==> config.mk <==
export PLATFORM = asap7
export DESIGN_NAME = smem_fill_ctrl
export DESIGN_NICKNAME = d
export VERILOG_FILES = /design/src/rtl/memio_pkg.sv /design/src/rtl/memio_bus_mux.sv /design/src/rtl/smem_fill_ctrl.sv
export SDC_FILE = /design/constraint.sdc
export NUM_CORES = 1
export LEC_CHECK = 0
export BUFFER_PORTS_ARGS = -buffer_cell BUFx2_ASAP7_75t_R
export CAP_MARGIN = 20
export CORE_MARGIN = 0.75
export CORE_UTILIZATION = 45
export CORNER = TC
export CTS_CLUSTER_DIAMETER = 20
export DETAILED_ROUTE_END_ITERATION = 12
export PLACE_DENSITY = 0.8
export SYNTH_ARGS = -nofsm -noshare
export SYNTH_HDL_FRONTEND = slang
export SYNTH_SLANG_ARGS = --single-unit
==> constraint.sdc <==
# times in ps, capacitances in fF
create_clock -name clock -period 410 [get_ports clock]
set_clock_uncertainty 10 [all_clocks]
set_input_delay 82 -clock clock [delete_from_list [all_inputs] [get_ports clock]]
set_output_delay 82 -clock clock [all_outputs]
set_load 2 [all_outputs]
==> src/rtl/memio_pkg.sv <==
// Shared definitions for the screen-memory fill path: memory geometry,
// fill-controller state encoding and a cell-to-byte-address helper.
package memio_pkg;

    // Number of character cells in screen memory.
    localparam int SMEM_LOC = 1200;

    // Byte address of cell 0; each cell occupies one 32-bit word.
    localparam logic [31:0] SMEM_BASE = 32'h0002_0000;

    // Bus data width shared by the CPU and fill sources.
    localparam int DATA_W = 32;

    // Cell index width (covers 0..2047) and the one-bit-wider range width
    // used so start+count never wraps back to a low index.
    localparam int IDX_W = 11;
    localparam int RNG_W = 12;

    // Character code width.
    localparam int CHAR_W = 4;

    typedef enum logic [1:0] {
        ST_IDLE   = 2'd0,
        ST_RUN    = 2'd1,
        ST_FINISH = 2'd2
    } fill_state_e;

    // Byte address of a cell: base plus the index scaled to words.
    function automatic logic [DATA_W-1:0] cell_addr(
        input logic [DATA_W-1:0] base,
        input logic [IDX_W-1:0]  idx
    );
        return base + {{(DATA_W-IDX_W-2){1'b0}}, idx, 2'b00};
    endfunction

endpackage

==> src/rtl/memio_bus_mux.sv <==
// Memory-mapped IO bus mux. The CPU always owns the bus when it issues a
// request; otherwise a pending fill write takes it; otherwise the CPU
// signals pass straight through.
module memio_bus_mux
    import memio_pkg::*;
(
    input  logic              cpu_req_i,
    input  logic              fill_req_i,
    input  logic [DATA_W-1:0] cpu_addr_i,
    input  logic [DATA_W-1:0] cpu_wdata_i,
    input  logic              cpu_wr_i,
    input  logic [DATA_W-1:0] fill_addr_i,
    input  logic [DATA_W-1:0] fill_wdata_i,
    output logic [DATA_W-1:0] mem_addr_o,
    output logic [DATA_W-1:0] mem_wdata_o,
    output logic              mem_wr_o
);

    // Combinational source select; CPU is the default owner.
    always_comb begin
        mem_addr_o  = cpu_addr_i;
        mem_wdata_o = cpu_wdata_i;
        mem_wr_o    = cpu_wr_i;
        if (!cpu_req_i && fill_req_i) begin
            mem_addr_o  = fill_addr_i;
            mem_wdata_o = fill_wdata_i;
            mem_wr_o    = 1'b1;
        end
    end

endmodule

==> src/rtl/smem_fill_ctrl.sv <==
// Screen-memory fill controller. Writes one character code into a range of
// screen cells, one cell per free bus cycle, yielding to the CPU whenever it
// requests the bus. Out-of-range requests are rejected or clipped and flagged
// in a sticky error bit. done pulses in the cycle after FINISH, so an
// unblocked N-cell fill reports done N+2 cycles after go.
module smem_fill_ctrl
    import memio_pkg::*;
#(
    parameter int          SMEM_LOC  = memio_pkg::SMEM_LOC,
    parameter logic [31:0] SMEM_BASE = memio_pkg::SMEM_BASE
) (
    input  logic              clock,
    input  logic              reset_n,
    input  logic [31:0]       cpu_addr,
    input  logic [31:0]       cpu_writedata,
    input  logic              cpu_wr,
    input  logic              cpu_req,
    input  logic              fill_go,
    input  logic              fill_abort,
    input  logic [IDX_W-1:0]  fill_start,
    input  logic [IDX_W-1:0]  fill_count,
    input  logic [CHAR_W-1:0] fill_char,
    output logic [31:0]       mem_addr,
    output logic [31:0]       mem_writedata,
    output logic              mem_wr,
    output logic              busy,
    output logic              done,
    output logic              fill_err
);

    localparam logic [RNG_W-1:0] LOC_R    = RNG_W'(SMEM_LOC);
    localparam logic [IDX_W-1:0] LAST_IDX = IDX_W'(SMEM_LOC - 1);

    fill_state_e       state_q;
    logic [IDX_W-1:0]  idx_q;
    logic [IDX_W-1:0]  end_q;
    logic [CHAR_W-1:0] char_q;
    logic              busy_q;
    logic              done_q;
    logic              err_q;

    // Range decode of the incoming request, evaluated in 12 bits.
    logic [RNG_W-1:0]  start_ext;
    logic [RNG_W-1:0]  sum_ext;
    logic              start_oob;
    logic              clip_d;
    logic [IDX_W-1:0]  end_d;

    // Fill-side bus request.
    logic              fill_req;
    logic [31:0]       fill_addr;
    logic [31:0]       fill_wdata;

    // Decode start/end of the requested range, clipping at the last cell.
    always_comb begin
        start_ext = {1'b0, fill_start};
        sum_ext   = start_ext + {1'b0, fill_count};
        start_oob = (start_ext >= LOC_R);
        clip_d    = (sum_ext > LOC_R);
        end_d     = clip_d ? LAST_IDX : IDX_W'(sum_ext - RNG_W'(1));
    end

    // Control FSM with registered busy/done/error outputs.
    always_ff @(posedge clock or negedge reset_n) begin
        if (!reset_n) begin
            state_q <= ST_IDLE;
            idx_q   <= '0;
            end_q   <= '0;
            char_q  <= '0;
            busy_q  <= 1'b0;
            done_q  <= 1'b0;
            err_q   <= 1'b0;
        end else begin
            done_q <= 1'b0;
            case (state_q)
                ST_IDLE: begin
                    // go wins over a simultaneous abort; abort alone is ignored here.
                    if (fill_go) begin
                        char_q <= fill_char;
                        idx_q  <= fill_start;
                        end_q  <= end_d;
                        busy_q <= 1'b1;
                        if (start_oob) begin
                            err_q   <= 1'b1;
                            state_q <= ST_FINISH;
                        end else if (fill_count == '0) begin
                            err_q   <= 1'b0;
                            state_q <= ST_FINISH;
                        end else begin
                            err_q   <= clip_d;
                            state_q <= ST_RUN;
                        end
                    end
                end
                ST_RUN: begin
                    if (fill_abort) begin
                        state_q <= ST_FINISH;
                    end else if (!cpu_req) begin
                        // A CPU-held cycle leaves idx unchanged so the same cell is retried.
                        if (idx_q == end_q) begin
                            state_q <= ST_FINISH;
                        end else begin
                            idx_q <= idx_q + IDX_W'(1);
                        end
                    end
                end
                ST_FINISH: begin
                    done_q  <= 1'b1;
                    busy_q  <= 1'b0;
                    state_q <= ST_IDLE;
                end
                default: begin
                    busy_q  <= 1'b0;
                    state_q <= ST_IDLE;
                end
            endcase
        end
    end

    // Fill write request for the current cell; an abort cycle writes nothing.
    always_comb begin
        fill_req   = (state_q == ST_RUN) && !fill_abort;
        fill_addr  = cell_addr(SMEM_BASE, idx_q);
        fill_wdata = {{(32-CHAR_W){1'b0}}, char_q};
    end

    memio_bus_mux u_mux (
        .cpu_req_i    (cpu_req),
        .fill_req_i   (fill_req),
        .cpu_addr_i   (cpu_addr),
        .cpu_wdata_i  (cpu_writedata),
        .cpu_wr_i     (cpu_wr),
        .fill_addr_i  (fill_addr),
        .fill_wdata_i (fill_wdata),
        .mem_addr_o   (mem_addr),
        .mem_wdata_o  (mem_writedata),
        .mem_wr_o     (mem_wr)
    );

    assign busy     = busy_q;
    assign done     = done_q;
    assign fill_err = err_q;

endmodule
==> out/metrics.cfg, run 1 <==
[run_status]
outcome = finished, final reports clean

[cells_and_area]
nets = 673
multi_input_comb_area_um2 = 31.7
drive_above_1_share_pct = 57.7
utilization_pct = 62.3
area_growth_pct = 36.2
final_common_cell = BUFx2
n_fill_cell = 578
layout.area.seq_um2 = 11.8
antenna_cells = 0
layout_common_cells = 169 x BUFx2, 63 x AND2x2, 44 x AO21x1
final_cells = 649

[grt]
grt_remaining_overflow = 0
grt_pass1_wl_mm = 1.74
grt_pass1_vias = 3828
grt_usage_pct = 9.69
grt_max_degree = 57

[sta]
finalHoldViolCount = 0
layout_min_cycle_time_ps = 394
grt_setup_unrepaired = no
worstMarginPinSlew_ps = 150
slew_violations = 0
setup-violations-final = 0
slew_headroom_pct = 53.2
fmax_mhz = 2540
post-route-period-util_pct = 96.0
fin_setup_tns_ps = 0

[clock_tree]
clock_latency_ps = 49
cts_buffers = 5
clkSinkCount = 31
clk_path_buf_depth = 2
path_clk_slew_ps = 25
htree_levels = 2
hold_buffers = 0
post_cts_resized = 0
cts_tree = built
root_buffer = BUFx2

[placed_design]
io_buffer_count = 163
place.gp.congestion = 0.566
hpwl_um = 957
dp.cells = 642

[setup_path]
crit_path_start_kind = register
path_max_fanout = 56
crit_arrival_ps = 302
crit_type = register to output pin
crit_required_ps = 318
r2r_cells = 7
critPathCaptureType = output pin

[synth]
synth.avg_cell_area_um2 = 0.124
ys_ff_latch = 31
yosysSeqAreaShare_pct = 25.5
synth_ff_type = DFFASRHQNx1
yosysWarnings = 1
ys_types = 37
syn_inst = 372
async_reset_ff_share_pct = 100
syn_area_um2 = 46.1

[floorplan]
die_w_um = 11.6
rows = 37
die_h_um = 11.6
pin_count = 164
design.core.area_um2 = 101
fp.dieArea_um2 = 135
initial_utilization_pct = 45.7

[power_and_ir_drop]
totalPowerFinal_uw = 633
powerDensity_nw_per_um2 = 10100
p_leak_nw = 46.1
max-vdd-ir-drop_mv = 2.98

[route]
wl_per_cell_um = 1.69
wl_mm = 1.09
dr.pass1.iters = 4
drtIter0Drc = 47
vias_per_cell = 6.14
drc_errors = 0
dr_total_vias = 3987
ant_nets = 0

[flow_run]
drv_cap = 0

[worst_hold_path]
hp-class = input pin to async pin

[flip-flops by register name (all words and copies together), names as in the netlist]
register,flops
busy,1
char_q,4
done,1
idx_q,11
end_q,11
state_q,2
fill_err,1
[layer usage]
metal | vias up | routed length (µm) | GRT usage (%)
M1 | 1624 | - | -
M2 | 2059 | 398 | 21.1
M3 | 257 | 530 | 20.4
M4 | 47 | 129 | 2.96
M5 | 0 | 36 | 2.61
M6 | 0 | 0 | 0
M7 | - | 0 | 0
[through the flow]
| stage | setup WS, ps | hold slack [ps] | cell area [µm²] |
|---|---|---|---|
| final | 16.4 | 39.0 | 62.8 |
| after global routing | 1.12 | 36.5 | 62.8 |
| after CTS | 20.8 | 39.2 | 62.8 |
| after detailed placement | -20.0 | 50.6 | 62.3 |
| after global placement | -18.3 | 50.2 | 62.3 |
| after floorplan | 0.575 | 48.3 | 47.6 |
[power breakdown]
part / switching (mW) / internal, mW
sequential: 0.0485 / 0.148
clock: 0.0263 / 0.0149
combinational: 0.182 / 0.212
total: 0.257 / 0.376
[worst paths after layout]
check / startpoint / endpoint / slack (ps)
worst min-delay path: reset_n / state_q[1] / 39
worst max-delay path: state_q[1] / mem_addr[12] / 16
worst min register to register: end_q[5] / end_q[5] / 49
min in group clock: fill_char[2] / char_q[2] / 40
worst max register to register: idx_q[8] / idx_q[10] / 54
max in group asynchronous: reset_n / idx_q[10] / 315
[critical path, cell delays in order, from the launching register on]
cell         delay (ps)
DFFASRHQNx1          64
INVx1                22
OR3x1                26
OR2x2                26
BUFx6f               37
NOR2x1               19
AO21x1               24
BUFx2                22
[cell type report]
cell class	instances	share of cell area [%]
Clock buffer	6	0.696
Inverter	29	2.02
Multi-Input combinational cell	291	50.5
Sequential cell	31	18.7
Tap cell	74	3.44
Tie cell	31	2.16
Timing Repair Buffer	187	22.4
[cell families after synthesis]
| family | share of synthesized area [%] |
|---|---|
| flops | 25.5 |
| buf+inv | 6.07 |
| xor+xnor | 12.7 |
| other cells | 0.0949 |
| fa+ha+maj | 3.00 |
| compound gates | 23.3 |
| simple gates | 29.3 |
[what timing repair did]
| item | 4_1_cts | 5_1_grt |
|---|---|---|
| endpoints found under the hold margin | 0 | 0 |
| endpoints found under the setup margin | 36 | 0 |
| setup buffers | 1 | 0 |
[cell usage after synthesis, drive strengths merged, types with 9 or more instances]
cell,n,area [µm²]
NAND2,13,1.14
XOR2,9,1.46
INV,29,1.27
OR2,10,0.875
BUF,20,1.53
AOI22,9,1.31
XNOR2,27,4.39
OR3,11,0.977
NOR2,29,2.54
OA21,10,1.02
MAJ,9,1.18
AO22,9,1.22
AO21,44,3.85
AND2,64,5.60
AND3,10,0.875
DFFASRHQN,31,11.8
Power figures use the tool's default switching activity.
==> run 2: changes to the inputs <==
Settings changed: RECOVER_POWER set to 50.
==> out/metrics.cfg, run 2 (synthesis gave the netlist of run 1 again) <==
[clock_tree]
clk_path_buf_depth = 2
cts_buffers = 5
path_clk_slew_ps = 25
post_cts_resized = 0
root_buffer = BUFx2
clock_latency_ps = 49
htree_levels = 2
clkSinkCount = 31
cts_tree = built

[sta]
fmax_mhz = 2550
layout_min_cycle_time_ps = 393
fin_setup_tns_ps = 0
slew_violations = 0
slew_headroom_pct = 53.2
grt_setup_unrepaired = no
setup-violations-final = 0
worstMarginPinSlew_ps = 150
finalHoldViolCount = 0
post-route-period-util_pct = 95.8

[cells_and_area]
reg_top3 = end_q (11), idx_q (11), char_q (4)
utilization_pct = 62.2
antenna_cells = 0
drive_above_1_share_pct = 57.7
final_cell_area_um2 = 62.8
final_common_cell = BUFx2
layout_common_cells = 170 x BUFx2, 63 x AND2x2, 44 x AO21x1
nets = 673
area_growth_pct = 36.2

[route]
dr_total_vias = 3984
drc_errors = 0
dr.pass1.iters = 4
drtIter0Drc = 47
wl_per_cell_um = 1.69
ant_nets = 0
wl_mm = 1.09
vias_per_cell = 6.14

[grt]
grt_usage_pct = 9.69
grt_pass1_vias = 3828
grt_remaining_overflow = 0
grt_pass1_wl_mm = 1.74
grt_max_degree = 57

[setup_path]
crit_type = register to output pin
crit_required_ps = 318
crit_chain = INVx1 -> OR3x1 -> OR2x2 -> BUFx6f -> NOR2x1 -> AO21x1 -> BUFx2
critPathBufInv = 3
path_max_fanout = 56
slowest_delay_ps = 63
crit_arrival_ps = 301
slowest_stage = DFFASRHQNx1
critPathCaptureType = output pin
cp_top_family = buffers and inverters
crit_path_start_kind = register

[floorplan]
design.core.area_um2 = 101
pin_count = 164
die_w_um = 11.6
die_h_um = 11.6
fp.dieArea_um2 = 135
rows = 37
initial_utilization_pct = 45.7

[flow_run]
drv_cap = 0

[power_and_ir_drop]
max-vdd-ir-drop_mv = 2.98
p_leak_nw = 46.0
totalPowerFinal_uw = 632
powerDensity_nw_per_um2 = 10100

[placed_design]
io_buffer_count = 163
place_area_um2 = 62.3
place.gp.congestion = 0.566
hpwl_um = 957

[worst_hold_path]
hp-class = input pin to async pin

[run_status]
outcome = finished, final reports clean

run 2: layout make-up:
| type | count | area, µm² |
|---|---|---|
| clock buffer | 6 | 0.437 |
| sequential | 31 | 11.8 |
| tap | 74 | 2.16 |
| tie | 31 | 1.36 |
| inverter | 29 | 1.27 |
| multi-input combinational | 291 | 31.7 |
| timing repair buffer | 187 | 14.1 |
| fill | 578 | 38.1 |
run 2: routing by layer:
layer	up-vias	GRT usage, %	wire length (µm)
M7	-	0	0
M6	0	0	0
M5	0	2.61	36
M4	47	2.96	129
M3	257	20.4	530
M2	2056	21.1	398
M1	1624	-	-
run 2: worst paths after layout:
| kind | startpoint | endpoint | slack, ps | cells after the start |
|---|---|---|---|---|
| min | reset_n | state_q[1] | 39 | 1 |
| min in group clock | fill_char[2] | char_q[2] | 40 | 2 |
| max | state_q[1] | mem_addr[12] | 17 | 7 |
| min reg2reg | end_q[5] | end_q[5] | 49 | 1 |
| max in group asynchronous | reset_n | idx_q[10] | 315 | 1 |
| max reg2reg | idx_q[8] | idx_q[10] | 54 | 7 |
run 2: where the power goes:
part / leakage (nW) / internal (mW) / total (mW) / switching [mW]
combinational: 40.1 / 0.212 / 0.394 / 0.182
clock: 0.409 / 0.0149 / 0.0412 / 0.0263
sequential: 5.46 / 0.148 / 0.197 / 0.0484
total: 46.0 / 0.375 / 0.632 / 0.257
run 2: through the flow:
step	std cells	hold slack, ps	worst slack [ps]
finish	649	39.0	17.4
global placement	642	50.2	-18.3
global route	649	36.5	2.06
floorplan	402	48.3	0.575
detailed placement	642	50.6	-20.0
CTS	649	39.2	20.8
run 2: timing repair:
item | CTS | global route
hold endpoints to repair | 0 | 0
hold buffers | 0 | 0
endpoints found under the setup margin | 36 | 0
setup buffers | 1 | 0
==> run 3: changes to the inputs <==
Settings changed: CAP_MARGIN 20 to not set, CORE_UTILIZATION 45 to 23, PLACE_DENSITY 0.8 to not set.
Clock period 410 ps to 315 ps, I/O delays scaled along.
==> out/metrics.cfg, run 3 (synthesis gave the netlist of run 1 again) <==
[cells_and_area]
layout_common_cells = 139 x BUFx2, 91 x BUFx3, 63 x AND2x2
area_growth_pct = 55.0
nets = 733
reg_top3 = end_q (11), idx_q (11), char_q (4)
antenna_cells = 0
final_cells = 741
final_common_cell = BUFx2
drive_above_1_share_pct = 62.3
n_fill_cell = 990

[clock_tree]
clk_path_buf_depth = 2
htree_levels = 2
path_clk_slew_ps = 20
cts_buffers = 5
cts_tree = built
root_buffer = BUFx4
clock_latency_ps = 55
hold_buffers = 0
clkSinkCount = 31

[sta]
slew_violations = 0
post-route-period-util_pct = 111
fmax_mhz = 2860
layout_min_cycle_time_ps = 350
fin_setup_tns_ps = -2190
worstMarginPinSlew_ps = 136
setup-violations-final = 81
slew_headroom_pct = 57.4
grt_setup_unrepaired = yes
setup_slack_ps = -34.7
finalHoldViolCount = 0

[route]
wl_mm = 1.22
dr_total_vias = 4187
drc_errors = 0
vias_per_cell = 5.65
ant_nets = 0
dr.pass1.iters = 3
drtIter0Drc = 57
wl_per_cell_um = 1.65

[placed_design]
hpwl_mm = 1.05
io_buffer_count = 163
place.gp.congestion = 0.519
pre_cts_ws_ps = -98.4
dp.cells = 723

[setup_path]
critPathLaunch = state_q[1]
crit_type = register to output pin
crit_chain = INVx2 -> OR3x1 -> OR2x6 -> BUFx12f -> AND2x2 -> BUFx2
crit_arrival_ps = 277
r2r_start = idx_q[4]
crit_required_ps = 242
slowest_delay_ps = 64
path_max_fanout = 29
slowest_stage = DFFASRHQNx1
crit_path_start_kind = register
critPathCaptureType = output pin

[power_and_ir_drop]
intPower_uw = 619
p_switching_uw = 363
p_leak_nw = 58.8
seqPwrFrac_pct = 24.4
sw_frac_of_total_pct = 37.0
comb_power_share_pct = 64.5
clkPwrFrac_pct = 11.1
powerDensity_nw_per_um2 = 13700
max-vdd-ir-drop_mv = 4.03

[floorplan]
rows = 52
die_h_um = 15.7
pin_count = 164
fp.dieArea_um2 = 245
die_w_um = 15.7
initial_utilization_pct = 23.2
design.core.area_um2 = 199

[flow_run]
drv_cap = 0

[grt]
grt_usage_pct = 5.86
grt_max_degree = 32
grt_pass1_wl_mm = 1.89
grt_pass1_vias = 3995
grt_remaining_overflow = 0

[run_status]
failed_checks = setup timing
outcome = complete, but fails checks

[worst_hold_path]
min_from = fill_char[0]
hp-class = input pin to register

-- run 3: cell count changes in the layout (fill, tap and decap cells not counted), sizes merged --
cell / previous run / this run
BUF: 193 / 255
-- run 3: final cells by class --
cell class,count,area [µm²],area share [%]
multi-input cells,291,31.9,44.7
tie cells,31,1.36,1.90
repair buffers,247,21.0,29.4
well taps,104,3.03,4.24
flip-flops and latches,31,11.8,16.4
inverters,29,1.28,1.80
clock buffers,8,1.12,1.57
-- run 3: path summary, 6_finish.rpt --
| check | to | slack, ps | cells after the start |
|---|---|---|---|
| hold / removal | char_q[0] | 18 | 2 |
| setup reg to reg | idx_q[0] | -5 | 8 |
| setup / recovery | mem_writedata[31] | -35 | 6 |
| max in group asynchronous | idx_q[7] | 246 | 1 |
| min in group asynchronous | char_q[0] | 20 | 1 |
| hold reg to reg | end_q[7] | 50 | 1 |
-- run 3: power groups by stage --
| stage | Combinational (mW) | Clock, mW | Sequential, mW |
|---|---|---|---|
| 2_1_floorplan | 0.412 | 0 | 0.250 |
| 3_3_place_gp | 0.602 | 0 | 0.244 |
| 3_5_place_dp | 0.602 | 0 | 0.245 |
| 4_1_cts | 0.622 | 0.110 | 0.240 |
| 5_1_grt | 0.663 | 0.114 | 0.244 |
| 6_report | 0.633 | 0.109 | 0.239 |
-- run 3: critical path: cells and delay by family (launching register included) --
| kind | cells | cell delay, ps |
|---|---|---|
| buffers and inverters | 3 | 58 |
| AND/OR/NAND/NOR | 3 | 93 |
| flip-flops | 1 | 64 |
-- run 3: timing repair --
action / CTS / global route
pin swaps: 16 / 8
resized for setup: 22 / 26
gates cloned: 0 / 3
setup buffers: 5 / 2
setup endpoints to repair: 83 / 89
-- run 3: per-stage QoR --
step	area, µm²	util (%)	hold WS (ps)	power (mW)
global route	71.5	36.0	15.6	1.02
detailed placement	67.8	34.1	50.8	0.848
CTS	70.1	35.3	16.6	0.972
floorplan	47.7	-	31.8	0.663
finish	71.5	36.0	17.5	0.981
global placement	67.8	34.1	50.4	0.847
-- run 3: layer usage --
| metal | wire [µm] | global-route usage, % |
|---|---|---|
| M7 | 0 | 0 |
| M6 | 0 | 0 |
| M5 | 23 | 1.30 |
| M4 | 148 | 2.05 |
| M3 | 532 | 11.2 |
| M2 | 517 | 14.0 |
